[src/rtl/ps2_pkg.sv]
// Shared types and scan-code constants for the PS/2 scan-code decoder.
// Holds the decoder FSM states, the key event record and the modifier codes.
package ps2_pkg;

   typedef enum logic [2:0] {
      IDLE,
      EXT,
      BRK,
      EXT_BRK,
      PAUSE
   } ps2_state_t;

   typedef struct packed {
      logic       ext;
      logic       brk;
      logic [7:0] code;
   } key_event_t;

   localparam int EVT_W = $bits(key_event_t);

   localparam logic [7:0] SC_E0     = 8'hE0;
   localparam logic [7:0] SC_F0     = 8'hF0;
   localparam logic [7:0] SC_E1     = 8'hE1;
   localparam logic [7:0] SC_LSHIFT = 8'h12;
   localparam logic [7:0] SC_RSHIFT = 8'h59;
   localparam logic [7:0] SC_CTRL   = 8'h14;
   localparam logic [7:0] SC_ALT    = 8'h11;
   localparam logic [7:0] SC_CAPS   = 8'h58;
   localparam logic [7:0] SC_PAUSE  = 8'h77;

   // E1 is followed by seven more bytes that carry no information of their own.
   localparam logic [2:0] PAUSE_SKIP = 3'd7;

   // Keyboard status/response bytes that never form a key event.
   function automatic logic is_ignored(input logic [7:0] b);
      return (b == 8'hAA) || (b == 8'hFA) || (b == 8'hFE) ||
             (b == 8'hEE) || (b == 8'h00) || (b == 8'hFF);
   endfunction

   function automatic key_event_t make_evt(input logic ext, input logic brk,
                                           input logic [7:0] code);
      key_event_t e;
      e.ext  = ext;
      e.brk  = brk;
      e.code = code;
      return e;
   endfunction

endpackage

[src/rtl/ps2_event_fifo.sv]
// Small synchronous FIFO for decoded key events with a valid/ready style head.
// A push while full is accepted only when a pop frees a slot on the same edge.
module ps2_event_fifo #(
   parameter int DEPTH = 4,
   parameter int WIDTH = 10
) (
   input  logic             clock,
   input  logic             reset_n,
   input  logic             push,
   input  logic [WIDTH-1:0] push_data,
   input  logic             pop,
   output logic [WIDTH-1:0] head,
   output logic             not_empty,
   output logic             drop
);

   localparam int PTR_W = (DEPTH > 1) ? $clog2(DEPTH) : 1;
   localparam int CNT_W = PTR_W + 1;

   logic [WIDTH-1:0] mem [DEPTH];
   logic [PTR_W-1:0] wr_ptr;
   logic [PTR_W-1:0] rd_ptr;
   logic [CNT_W-1:0] count;
   logic             full;
   logic             do_push;
   logic             do_pop;

   assign full      = (count == CNT_W'(DEPTH));
   assign not_empty = (count != '0);
   assign do_pop    = pop && not_empty;
   assign do_push   = push && (!full || do_pop);
   assign drop      = push && !do_push;
   assign head      = mem[rd_ptr];

   always_ff @(posedge clock or negedge reset_n) begin
      if (!reset_n) begin
         for (int i = 0; i < DEPTH; i++) mem[i] <= '0;
         wr_ptr <= '0;
         rd_ptr <= '0;
         count  <= '0;
      end else begin
         if (do_push) begin
            mem[wr_ptr] <= push_data;
            wr_ptr      <= wr_ptr + 1'b1;
         end
         if (do_pop) rd_ptr <= rd_ptr + 1'b1;
         case ({do_push, do_pop})
            2'b10:   count <= count + 1'b1;
            2'b01:   count <= count - 1'b1;
            default: count <= count;
         endcase
      end
   end

endmodule

[src/rtl/ps2_scan_decoder.sv]
// Turns a stream of PS/2 set-2 scan bytes into make/break key events,
// tracks modifier levels and queues events behind a valid/ready interface.
module ps2_scan_decoder
   import ps2_pkg::*;
#(
   parameter int FIFO_DEPTH = 4
) (
   input  logic       clock,
   input  logic       reset_n,
   input  logic [7:0] scan_byte,
   input  logic       scan_valid,
   output logic [7:0] evt_code,
   output logic       evt_ext,
   output logic       evt_brk,
   output logic       evt_valid,
   input  logic       evt_ready,
   output logic [3:0] mods,
   output logic       overflow,
   output logic       proto_err
);

   ps2_state_t state, state_next;
   logic [2:0] skip, skip_next;
   logic       push_evt;
   key_event_t new_evt;
   key_event_t head_evt;
   logic       err_next;
   logic       fifo_drop;
   logic [EVT_W-1:0] head_bits;

   logic lshift, rshift, lctrl, rctrl, lalt, ralt, caps, caps_held;

   always_ff @(posedge clock or negedge reset_n) begin
      if (!reset_n) begin
         state     <= IDLE;
         skip      <= '0;
         proto_err <= 1'b0;
      end else begin
         state     <= state_next;
         skip      <= skip_next;
         proto_err <= err_next;
      end
   end

   always_comb begin
      state_next = state;
      skip_next  = skip;
      push_evt   = 1'b0;
      new_evt    = '0;
      err_next   = 1'b0;
      if (scan_valid) begin
         case (state)
            IDLE: begin
               if (scan_byte == SC_E0) state_next = EXT;
               else if (scan_byte == SC_F0) state_next = BRK;
               else if (scan_byte == SC_E1) begin
                  state_next = PAUSE;
                  skip_next  = PAUSE_SKIP;
               end else if (!is_ignored(scan_byte)) begin
                  push_evt = 1'b1;
                  new_evt  = make_evt(1'b0, 1'b0, scan_byte);
               end
            end
            EXT: begin
               if (scan_byte == SC_F0) state_next = EXT_BRK;
               else if (scan_byte != SC_E0) begin
                  push_evt   = 1'b1;
                  new_evt    = make_evt(1'b1, 1'b0, scan_byte);
                  state_next = IDLE;
               end
            end
            BRK: begin
               if (scan_byte == SC_E0 || scan_byte == SC_E1) begin
                  err_next   = 1'b1;
                  state_next = IDLE;
               end else if (scan_byte != SC_F0) begin
                  push_evt   = 1'b1;
                  new_evt    = make_evt(1'b0, 1'b1, scan_byte);
                  state_next = IDLE;
               end
            end
            EXT_BRK: begin
               state_next = IDLE;
               if (scan_byte == SC_F0 || scan_byte == SC_E0 || scan_byte == SC_E1) begin
                  err_next = 1'b1;
               end else begin
                  push_evt = 1'b1;
                  new_evt  = make_evt(1'b1, 1'b1, scan_byte);
               end
            end
            PAUSE: begin
               skip_next = skip - 3'd1;
               if (skip <= 3'd1) begin
                  skip_next  = '0;
                  push_evt   = 1'b1;
                  new_evt    = make_evt(1'b1, 1'b0, SC_PAUSE);
                  state_next = IDLE;
               end
            end
            default: state_next = IDLE;
         endcase
      end
   end

   // Modifiers follow decoded events directly, so a full FIFO never hides a key state change.
   always_ff @(posedge clock or negedge reset_n) begin
      if (!reset_n) begin
         lshift    <= 1'b0;
         rshift    <= 1'b0;
         lctrl     <= 1'b0;
         rctrl     <= 1'b0;
         lalt      <= 1'b0;
         ralt      <= 1'b0;
         caps      <= 1'b0;
         caps_held <= 1'b0;
      end else if (push_evt) begin
         if (!new_evt.ext && new_evt.code == SC_LSHIFT) lshift <= !new_evt.brk;
         if (!new_evt.ext && new_evt.code == SC_RSHIFT) rshift <= !new_evt.brk;
         if (new_evt.code == SC_CTRL) begin
            if (new_evt.ext) rctrl <= !new_evt.brk;
            else             lctrl <= !new_evt.brk;
         end
         if (new_evt.code == SC_ALT) begin
            if (new_evt.ext) ralt <= !new_evt.brk;
            else             lalt <= !new_evt.brk;
         end
         // Typematic repeats of caps lock arrive as extra makes; only the first one toggles.
         if (!new_evt.ext && new_evt.code == SC_CAPS) begin
            if (new_evt.brk) caps_held <= 1'b0;
            else if (!caps_held) begin
               caps_held <= 1'b1;
               caps      <= !caps;
            end
         end
      end
   end

   assign mods = {caps, lalt | ralt, lctrl | rctrl, lshift | rshift};

   ps2_event_fifo #(
      .DEPTH (FIFO_DEPTH),
      .WIDTH (EVT_W)
   ) u_fifo (
      .clock     (clock),
      .reset_n   (reset_n),
      .push      (push_evt),
      .push_data (new_evt),
      .pop       (evt_ready),
      .head      (head_bits),
      .not_empty (evt_valid),
      .drop      (fifo_drop)
   );

   assign head_evt = key_event_t'(head_bits);
   assign evt_code = head_evt.code;
   assign evt_ext  = head_evt.ext;
   assign evt_brk  = head_evt.brk;

   always_ff @(posedge clock or negedge reset_n) begin
      if (!reset_n)       overflow <= 1'b0;
      else if (fifo_drop) overflow <= 1'b1;
   end

endmodule

[config.mk]
export PLATFORM = ihp-sg13g2
export DESIGN_NAME = ps2_scan_decoder
export DESIGN_NICKNAME = d
export VERILOG_FILES = /design/src/rtl/ps2_pkg.sv /design/src/rtl/ps2_event_fifo.sv /design/src/rtl/ps2_scan_decoder.sv
export SDC_FILE = /design/constraint.sdc
export NUM_CORES = 1
export LEC_CHECK = 0
export BUFFER_PORTS_ARGS = -buffer_cell sg13g2_buf_1
export CAP_MARGIN = 0
export CORE_MARGIN = 25
export CORE_UTILIZATION = 55
export CTS_BUF_LIST = sg13g2_buf_4 sg13g2_buf_8
export DETAILED_ROUTE_END_ITERATION = 8
export MAX_ROUTING_LAYER = Metal4
export PLACE_DENSITY = 0.78
export SKIP_CTS_REPAIR_TIMING = 1
export SKIP_LAST_GASP = 1
export SYNTH_ARGS = -nofsm -noshare
export SYNTH_HDL_FRONTEND = slang
export SYNTH_HIERARCHICAL = 1
export SYNTH_SLANG_ARGS = --single-unit
[constraint.sdc]
create_clock -name clock -period 1.4 [get_ports clock]
set_input_delay 0.14 -clock clock [delete_from_list [all_inputs] [get_ports clock]]
set_output_delay 0.14 -clock clock [all_outputs]
set_load 0.02 [all_outputs]
# Word level (Yosys, flattened, before mapping)
# Cells that the tools add are included.
[totals]
ff_bits = 63
inputBits = 12
output_inout_bits = 17
wordCells = 151
[op_classes]
add_sub_neg = 5
order_cmp = 4
n_eq_ne = 29
n_mux = 50
n_bitwise = 8
n_reduce_logical = 36
[ops]
columns = ["op", "count"]
rows = [
  ["$mux W10", 8],
  ["$eq A8 B8 Y1 const B", 8],
  ["$pmux W10 S5", 1],
  ["$bwmux W40", 1],
  ["$mux W3", 12],
  ["$mux W8", 4],
  ["$eq A8 B5 Y1 const B", 3],
  ["$bmux W10 S2", 1],
  ["$demux W10 S2", 1],
  ["$mux W9", 2],
  ["$eq A8 B7 Y1 const B", 2],
  ["$ne A8 B8 Y1 const B", 2],
  ["$mux W1", 15],
  ["$pmux W3 S2", 2],
  ["$pmux W3 S4", 1],
  ["$reduce_and A3 Y1", 4],
  ["$reduce_and A5 Y1", 2],
  ["$logic_or A1 B1 Y1", 9],
  ["$logic_not A8 Y1", 1],
  ["$ne A2 B2 Y1 const B", 4],
  ["$logic_and A1 B1 Y1", 7],
  ["$eq A3 B2 Y1 const B", 2],
  ["$eq A3 B3 Y1 const B", 2],
  ["$ge A3 B3 Y1 const B", 2],
  ["other kinds (21)", 36],
]

# Longest topological paths before layout
# Gate-level depths: netlist (run 1).
[depth]
word_depth = 15
mapped_depth = 12
depth_no_buf = 9

# Modules after synthesis
# The synthesis (run 1) kept the hierarchy.
[modules_own_cells]
columns = ["mod", "n_inst", "cells_per_inst", "area_per_inst_um2", "seq_area_each_um2"]
rows = [
  ["ps2_event_fifo", 1, 148, 3971.6, 2302.5],
  ["ps2_scan_decoder", 1, 176, 2545.4, 783.8],
]

# Worst setup path before layout (run 1)
# No wires, ideal clock.
[synth_path]
path_type = "register -> register"
startpoint = "reg state[1]"
endpoint = "reg u_fifo/mem[29] (netlist name)"
setup_time_ps = 123
arrival_ps = 1410
required_ps = 1277
path_slack_ps = -132
path_stages_with_launch = 13
n_path_buf = 3
period_less_slack_ps = 1532
path_cell_list = "dfrbpq_1 -> buf_8 -> inv_2 -> o21ai_1 -> a221oi_1 -> a21oi_1 -> a21oi_1 -> buf_8 -> nand2_1 -> a21oi_1 -> nor2b_2 -> buf_8 -> mux2_1"
[synth_between]
elab_chain_len = 4
elab_cells_between_ends = 11
classes_between = "eq/ne: 4; mux: 5; reduce/logical: 2"
[synth_lines]
columns = ["element", "line_no", "rtl"]
rows = [
  ["start: declaration", "ps2_scan_decoder.sv:22", "ps2_state_t state, state_next;"],
  ["start signal: assignment", "ps2_scan_decoder.sv:39", "state <= state_next;"],
  ["$eq A3 B3 Y1, or another cell as far along", "ps2_scan_decoder.sv:52", "case (state)"],
  ["$pmux W1 S5 (*)", "ps2_scan_decoder.sv:52", ""],
  ["$mux W1 (*)", "ps2_scan_decoder.sv:51", "if (scan_valid) begin"],
  ["net push_evt", "ps2_scan_decoder.sv:24", "logic push_evt;"],
  ["$logic_and A1 B1 Y1 (*)", "ps2_event_fifo.sv:31", "assign do_push = push && (!full || do_pop);"],
  ["end signal: indexed assignment", "ps2_event_fifo.sv:43", "mem[wr_ptr] <= push_data;"],
  ["end: declaration", "ps2_event_fifo.sv:20", "logic [WIDTH-1:0] mem [DEPTH];"],
]
# Mark *: on every way through the listed nets, which the timed path passes. The rest lies on a longest branch.
# A chain may end at the register's enable or synchronous reset.

# Final worst setup path (run 1)
[layout_path]
startpoint = "reg state[1]"
endpoint = "reg lshift"
[layout_between]
elab_chain_len = 6
elab_cells_between_ends = 14
classes_between = "eq/ne: 5; mux: 4; reduce/logical: 5"
[layout_lines]
columns = ["element", "line_no", "rtl"]
rows = [
  ["$eq A3 B3 Y1, or another cell as far along", "ps2_scan_decoder.sv:52", ""],
  ["$pmux W10 S5", "ps2_scan_decoder.sv:52", ""],
  ["$mux W10", "ps2_scan_decoder.sv:51", ""],
  ["$eq A8 B5 Y1 / $logic_not A1 Y1 (equally long branches)", "ps2_scan_decoder.sv:117", "if (!new_evt.ext && new_evt.code == SC_LSHIFT) lshift <= !new_evt.brk;"],
  ["$logic_and A1 B1 Y1", "ps2_scan_decoder.sv:117", ""],
  ["$reduce_and A2 Y1 (no source line)", "-", ""],
  ["end signal: assignment", "ps2_scan_decoder.sv:117", ""],
  ["end: declaration", "ps2_scan_decoder.sv:31", "logic lshift, rshift, lctrl, rctrl, lalt, ralt, caps, caps_held;"],
]
# Several ways; a longest one is shown, not always the timed one.

==> reports/metrics.yaml, run 1 <==
r2r_slack_ps: -60
period_share_pct: 104
drive_above_1_share_pct: 17.2
nFillCells: 502
final_common_cell: "buf_1"
placed_cell_area_mm2: 0.00731
cts-buffers-inserted: 17
htree_levels: 4
floorplan.die.height_um: 159
grt_pass1_wl_mm: 19.3
core_area_mm2: 0.0114
gr-total-overflow: 0
netlist_area_mm2: 0.00652
tap_cells: 0
num_rows: 28
place_inst: 447
worstReg2RegStart: "state[1]$_DFFE_PN0P_"
port_buffers: 28
nNetsFinal: 494
path_class: "flip-flop to flip-flop"
dr.pass1.iters: 4
wl_mm: 11.9
reg2reg_depth: 8
drv_cap: 0
ys_ff_latch: 63
cp-end-kind: "flip-flop"
finalHoldViolCount: 0
gp_routability_congestion: 0.645
violations: "max-fanout violations, negative setup slack"
via_per_inst: 5.99
synth.distinct_cells: 39
cts_sinks: 63
r2r_end: "lshift$_DFFE_PN0P_"
power.leakage_uw: 0.268
setup_viol: 47
cts_root_buf: "buf_4"
grt_max_degree: 17
grt_pass1_vias: 3083
rsz0062_at_grt: "true"
tightestPinTransition_ps: 237
cp.arrival_ps: 1670
cts.clk_slew.worst_paths_ps: 30
clk_latency_ps: 330
p_seq_share_pct: 48.7
maxSlewViolCount: 0
fin_util_pct: 70.8
status: "finished with violations"
drtIter0Drc: 203
fp.dieW_um: 159
power_uw: 7280
pin_count: 29
vias: 2963
internal_power_uw: 5430
timing.fmax_mhz: 687
crit_required_ps: 1610
critPathLaunchType: "flip-flop"
ys_seq_area_share_pct: 47.4
grt.total_usage_pct: 9.07
powerDensity_mw_per_mm2: 900
dp_hpwl_mm: 9.22
fp.dieArea_mm2: 0.0252
antenna_cells_inserted: 0
cts_buffer_depth: 2
critical_path.max_fanout: 5
timing.slew.headroom_pct: 90.6
drc_errors: 0
syn_to_final_growth_pct: 24.1
ir_drop_mv: 10.1
wl_per_cell_um: 24.1
synth_flop_cell: "dfrbpq_1"
setup_ws_ps: -55.2
stdcell_count: 495
p_clk_share_pct: 19.5
synth_nets: 336
initial_utilization_pct: 57.0
cts_tree: "built"
final_cell_mix: "buf_1 (132), dfrbpq_1 (60), mux2_1 (50), inv_1 (27), buf_8 (26)"
yosysWarnings: 4
sw_frac_of_total_pct: 25.4
avgSynthCellArea_um2: 20.1
synth_cells: 324
pwr-share-comb_pct: 31.8
hp-class: "input port to async pin"
p_switching_uw: 1850
stdcell_area_mm2: 0.00809
period_minus_slack_ps: 1460
antenna_found_initial: 0
ant_nets: 0
fin_worst_skew_ps: 11.0
drv_fanout: 1
## final cells by class
class,instances,area (um^2),area share (%)
clock inverter,15,81.6,1.01
inverter,15,90.7,1.12
clock buffer,17,392,4.85
timing repair buffer,158,1340,16.6
multi-input combinational,227,3090,38.2
sequential,63,3090,38.2
## worst max-delay path by stage
stage | slack [ps] | from | end | cells past startpoint
2_1_floorplan | -40 | state[1]$_DFFE_PN0P_ | u_fifo/mem[29]$_DFFE_PN0P_ | 12
3_3_place_gp | -200 | scan_byte[6] | lshift$_DFFE_PN0P_ | 10
3_5_place_dp | -260 | scan_byte[6] | lshift$_DFFE_PN0P_ | 10
4_1_cts | -130 | state[1]$_DFFE_PN0P_ | u_fifo/count[1]$_DFFE_PN0P_ | 10
5_1_grt | -190 | state[1]$_DFFE_PN0P_ | lshift$_DFFE_PN0P_ | 10
6_report | -60 | state[1]$_DFFE_PN0P_ | lshift$_DFFE_PN0P_ | 8
## registers in the layout (all words and copies together) (netlist names), 2 cells and up
register       flops
u_fifo/mem        40
u_fifo/rd_ptr      2
state              3
u_fifo/count       3
skip               3
u_fifo/wr_ptr      2
## worst max-delay path: stages, from the launching register on
cell and delay, ps:
dfrbpq_2 210, or2_2 180, nor3_2 120, a221oi_1 120
buf_1 100, a22oi_1 160, nand2_2 100, nor4_2 160
mux2_1 190
## logic make-up (layout without fill, tap and decap cells)
logic type             count (synthesis)  after routing  share of synthesized area (%)
AO/OA/AOI/OAI                         46             46                           7.21
XOR/XNOR                               6              6                           1.34
buffers and inverters                 34            205                           7.07
flip-flops                            63             63                           47.4
multiplexers                          60             60                           19.8
AND/OR/NAND/NOR                      115            115                           17.3
## cells in the mapped netlist, drive strengths merged (3+ instances only)
master,count,area [um^2]
nor2,22,160
nand2,18,134
inv,15,85.3
nand3b,3,38.1
nand3,10,90.7
o21ai,12,109
nor2b,8,83.5
nor3,10,105
nor4,10,152
mux4,10,381
buf,19,376
a221oi,5,72.6
a21oi,20,187
nand4,4,43.5
a22oi,7,75.9
and2,9,83.5
mux2,50,907
or2,8,74.4
and4,4,58.1
xnor2,4,58.1
nand2b,6,59.9
dfrbpq,63,3090
## through the flow
| step | setup slack [ps] | TNS [ps] | hold WS, ps |
|---|---|---|---|
| 2_1_floorplan | -41.4 | -683 | 237 |
| 3_3_place_gp | -201 | -5310 | 268 |
| 3_5_place_dp | -261 | -7200 | 270 |
| 4_1_cts | -133 | -4580 | 80.6 |
| 5_1_grt | -185 | -6440 | 92.7 |
| 6_report | -55.2 | -1730 | 99.9 |
## power by group through the flow
stage	clock, uW	sequential [uW]	combinational, uW
after floorplan	0	3450	1710
after global placement	0	3540	2110
after detailed placement	0	3560	2160
after CTS	1440	3530	2170
after global routing	1520	3600	2530
final	1420	3550	2310
## per-layer routing
layer / global-route usage (%) / wire, um / vias up
Metal1: - / - / 1559
Metal2: 15.9 / 6370 / 1364
Metal3: 10.6 / 5290 / 40
Metal4: 0.263 / 253 / 0
Metal5: - / 0 / -
No activity file was read; power rests on OpenSTA's default activity.
==> inputs of run 2 (changes only) <==
==> constraint.sdc (replaced) <==
create_clock -name clock -period 1.3 [get_ports clock]
set_input_delay 0.13 -clock clock [delete_from_list [all_inputs] [get_ports clock]]
set_output_delay 0.13 -clock clock [all_outputs]
set_load 0.02 [all_outputs]
==> run 2 against run 1 <==
The run still ends with max-fanout violations, negative setup slack unresolved. Fmax is 4.0% lower. Sequential power is 6.8% higher. Cell area is 0.52% higher. Worst hold slack better by 14 ps. Critical path depth is 2 higher. Non-clock buffer count is 2 higher. Core utilization is 0.37 points higher. Critical path type unchanged. Critical endpoint unchanged. Highest routed layer unchanged.
==> reports/metrics.yaml, run 2 (synthesis gave the netlist of run 1 again) <==
violations: "max-fanout violations, negative setup slack"
ant_nets: 0
min_from: "evt_ready"
tap_cells: 0
nNetsFinal: 496
final_common_cell: "buf_1"
drv_fanout: 1
regMostFlops: "u_fifo/mem"
tightestPinTransition_ps: 254
hp-class: "input port to flip-flop"
wl_metal4_um: 439
p_switching_uw: 2030
port_buffers: 28
p_clk_share_pct: 19.5
path_class: "flip-flop to flip-flop"
wl_per_cell_um: 24.3
num_rows: 28
dp_slack_ps: -357
cp.arrival_ps: 1730
cts-buffers-inserted: 17
status: "finished with violations"
grt_pass1_vias: 3096
clk_latency_ps: 330
wl_mm: 12.1
grt.total_usage_pct: 9.24
powerDensity_mw_per_mm2: 974
rsz0062_at_grt: "true"
antenna_found_initial: 0
period_share_pct: 117
tns_ps: -8350
grt_max_degree: 17
final_cell_mix: "buf_1 (131), dfrbpq_1 (59), mux2_1 (50), buf_8 (28), inv_1 (27)"
fp.dieW_um: 159
core_area_mm2: 0.0114
fp.dieArea_mm2: 0.0252
cts_buffer_depth: 2
sw_frac_of_total_pct: 25.6
placed_cell_area_mm2: 0.00737
nFillCells: 495
maxSlewViolCount: 0
vias: 2986
timing.slew.headroom_pct: 89.9
cts_root_buf: "buf_4"
syn_to_final_growth_pct: 24.7
largest_reg_flops: 40
p_seq_share_pct: 47.9
internal_power_uw: 5890
drive_above_1_share_pct: 17.7
crit_required_ps: 1510
dp_hpwl_mm: 9.22
timing.critical_path.from: "state[1]$_DFFE_PN0P_"
drtIter0Drc: 248
finalHoldViolCount: 0
htree_levels: 4
regArea_mm2: 0.00309
period_minus_slack_ps: 1520
setup_ws_ps: -216
wl_metal2_mm: 6.65
cp-end-kind: "flip-flop"
dr_wl_metal3_mm: 4.99
hold_depth: 4
power.leakage_uw: 0.266
drc_errors: 0
grt_pass1_wl_mm: 19.8
initial_utilization_pct: 57.0
fin_worst_skew_ps: 6.60
gr-total-overflow: 0
multiInputGateArea_mm2: 0.00308
reg2reg_depth: 10
gp_routability_congestion: 0.581
dr.pass1.iters: 4
drv_cap: 0
pin_count: 29
stdcell_area_mm2: 0.00813
cts_sinks: 63
ir_drop_mv: 8.99
cts.clk_slew.worst_paths_ps: 30
cts_tree: "built"
critical_path.max_fanout: 6
worstReg2RegStart: "state[1]$_DFFE_PN0P_"
via_per_inst: 6.01
power_uw: 7920
floorplan.die.height_um: 159
timing.fmax_mhz: 660
antenna_cells_inserted: 0
setup_viol: 53
pwr-share-comb_pct: 32.6
critPathLaunchType: "flip-flop"
[run 2: cell type report]
cell class                 instances  share of cell area (%)
multi-input combinational        227                    37.9
sequential                        63                    38.0
inverter                          15                    1.12
clock inverter                    15                    1.00
timing repair buffer             160                    17.1
clock buffer                      17                    4.82
[run 2: critical path: stages, from the launching register on]
cell	delay, ps
dfrbpq_2	220
inv_4	40
o21ai_1	120
a221oi_1	140
buf_1	100
buf_2	80
a22oi_1	140
nand2_2	130
buf_1	100
nor4_2	150
mux2_1	190
[run 2: final timing paths]
path / to / slack, ps
hold reg to reg: caps$_DFFE_PN0P_ / 270
max in group asynchronous: u_fifo/mem[30]$_DFFE_PN0P_ / 820
min in group asynchronous: u_fifo/mem[5]$_DFFE_PN0P_ / 170
hold / removal: u_fifo/count[1]$_DFFE_PN0P_ / 110
setup / recovery: lshift$_DFFE_PN0P_ / -220
setup reg to reg: lshift$_DFFE_PN0P_ / -220
[run 2: per-stage QoR]
stage	utilization [%]	hold slack, ps	instances
2_1_floorplan	-	227	324
3_3_place_gp	64.5	268	449
3_5_place_dp	64.5	274	449
4_1_cts	68.7	97.6	481
5_1_grt	71.1	113	497
6_report	71.1	114	497
[run 2: layer usage]
| layer | up-vias | track usage, % | share of wire, % |
|---|---|---|---|
| Metal4 | 0 | 0.0878 | 3.6 |
| Metal1 | 1570 | - | - |
| Metal5 | - | - | 0 |
| Metal3 | 68 | 9.93 | 41 |
| Metal2 | 1348 | 17.5 | 55 |
[run 2: power by group through the flow]
stage	Sequential, uW	Clock [uW]	Combinational (uW)
after global routing	3850	1650	2810
after floorplan	3710	0	1850
final	3790	1540	2580
after detailed placement	3830	0	2370
after CTS	3810	1560	2390
after global placement	3810	0	2320
==> inputs of run 3 (changes only) <==
--- a/config.mk
+++ b/config.mk
@@ -8,11 +8,13 @@
 export BUFFER_PORTS_ARGS = -buffer_cell sg13g2_buf_1
 export CAP_MARGIN = 0
 export CORE_MARGIN = 25
-export CORE_UTILIZATION = 55
+export CORE_UTILIZATION = 45
 export CTS_BUF_LIST = sg13g2_buf_4 sg13g2_buf_8
+export CTS_CLUSTER_DIAMETER = 40
 export DETAILED_ROUTE_END_ITERATION = 8
 export MAX_ROUTING_LAYER = Metal4
-export PLACE_DENSITY = 0.78
+export PLACE_DENSITY = 0.65
+export REMOVE_ABC_BUFFERS = 1
 export SKIP_CTS_REPAIR_TIMING = 1
 export SKIP_LAST_GASP = 1
 export SYNTH_ARGS = -nofsm -noshare
==> run 3 against run 2 <==
The flow still finishes with violations (max-fanout violations, negative setup slack). Combinational power is 2% lower. Cell area fell by 2.4%. Core utilization decreased by 14 points. Via count is 2.4% lower. Critical path depth shrank 2. Register-to-register slack improved by 60 ps. Sequential power about the same. Flip-flop and latch count is the same. Setup slack improved by 61 ps.
==> reports/metrics.yaml, run 3 (synthesis gave the netlist of run 1 again) <==
port_buffers: 28
wl_mm: 12.2
antenna_cells_inserted: 0
drv_cap: 0
dp_slack_ps: -331
period_minus_slack_ps: 1450
ir_drop_mv: 14.6
syn_to_final_growth_pct: 21.8
fin_util_pct: 56.7
critical_path.max_fanout: 5
grt.total_usage_pct: 8.13
cts_root_buf: "buf_4"
violations: "max-fanout violations, negative setup slack"
hp-class: "input port to flip-flop"
initial_utilization_pct: 46.5
cts.clk_slew.worst_paths_ps: 30
vias: 2913
regMostFlops: "u_fifo/mem"
fin_worst_skew_ps: 3.11
cts_tree: "built"
cts-buffers-inserted: 17
reg2reg_depth: 8
final_common_cell: "buf_1"
cts_buffer_depth: 2
cp.arrival_ps: 1670
core_area_mm2: 0.0140
drv_fanout: 1
place_inst: 447
hold_depth: 4
powerDensity_mw_per_mm2: 978
maxSlewViolCount: 0
clk_latency_ps: 330
cts_sinks: 63
rsz0062_at_grt: "true"
drive_above_1_share_pct: 19.1
ant_nets: 0
stdcell_count: 472
tap_cells: 0
drc_errors: 0
floorplan.die.height_um: 170
fp.dieArea_mm2: 0.0290
path_class: "flip-flop to flip-flop"
num_rows: 31
cp-end-kind: "flip-flop"
status: "finished with violations"
crit_required_ps: 1510
htree_levels: 4
timing.fmax_mhz: 687
setup_viol: 50
fp.dieW_um: 170
gp_routability_congestion: 0.592
drtIter0Drc: 201
nNetsFinal: 485
pin_count: 29
final_cell_mix: "buf_1 (119), dfrbpq_1 (60), mux2_1 (50), buf_8 (24), buf_2 (21)"
period_share_pct: 112
wl_per_cell_um: 25.8
power.leakage_uw: 0.428
critPathLaunchType: "flip-flop"
via_per_inst: 6.17
tightestPinTransition_ps: 280
largest_reg_flops: 40
grt_pass1_wl_mm: 19.3
antenna_found_initial: 0
grt_max_degree: 17
dp_hpwl_mm: 9.33
timing.slew.headroom_pct: 88.8
finalHoldViolCount: 0
grt_pass1_vias: 3105
setup_ws_ps: -155
gr-total-overflow: 0
dr.pass1.iters: 4
-- run 3: cell types whose count changed in the layout (fill, tap and decap cells not counted), moves of 2 or more --
cell	change
inv_1	-13
buf_1	-12
buf_2	+4
buf_8	-4
nand2_1	-2
nand2_2	+2
-- run 3: power by group --
| part | total (uW) | internal [uW] | switching (uW) |
|---|---|---|---|
| clock network | 1450 | 927 | 523 |
| logic | 2520 | 1380 | 1140 |
| registers | 3790 | 3500 | 289 |
-- run 3: layout make-up --
class                      instances  area [um^2]
sequential                        63         3090
inverter                          15         88.9
clock inverter                     1         5.44
clock buffer                      17          392
multi-input combinational        227         3100
fill                             750         6070
timing repair buffer             149         1260
-- run 3: final timing paths --
check | to | startpoint | slack (ps)
worst min-delay path | u_fifo/count[1]$_DFFE_PN0P_ | evt_ready | 130
min in group asynchronous | state[0]$_DFFE_PN0P_ | reset_n | 210
max in group asynchronous | u_fifo/count[0]$_DFFE_PN0P_ | reset_n | 770
worst max register to register | lalt$_DFFE_PN0P_ | state[1]$_DFFE_PN0P_ | -150
worst min register to register | caps$_DFFE_PN0P_ | caps$_DFFE_PN0P_ | 280
worst max-delay path | lalt$_DFFE_PN0P_ | state[1]$_DFFE_PN0P_ | -150
-- run 3: per-stage QoR --
stage	TNS (ps)	total power (uW)	cell area, um^2	hold WS (ps)
6_report	-6300	7760	7940	128
5_1_grt	-11440	8150	7940	151
4_1_cts	-12840	7630	7690	108
3_5_place_dp	-14140	6170	7290	272
3_3_place_gp	-14110	6120	7290	269
2_1_floorplan	-17620	5290	6140	227
-- run 3: worst max-delay path, cell delays in order (launching register included) --
cell	delay, ps
dfrbpq_2	210
or2_2	190
nor3_2	150
a221oi_1	130
buf_1	100
a22oi_1	140
nand4_1	160
nor3_2	100
mux2_1	170
-- run 3: metal layers --
metal | wire (um) | part of all wire (%) | global-route usage, % | up-vias
Metal1 | - | - | - | 1525
Metal2 | 6390 | 52 | 14.2 | 1331
Metal3 | 5450 | 45 | 9.65 | 57
Metal4 | 343 | 2.8 | 0.109 | 0
Metal5 | 0 | 0 | - | -
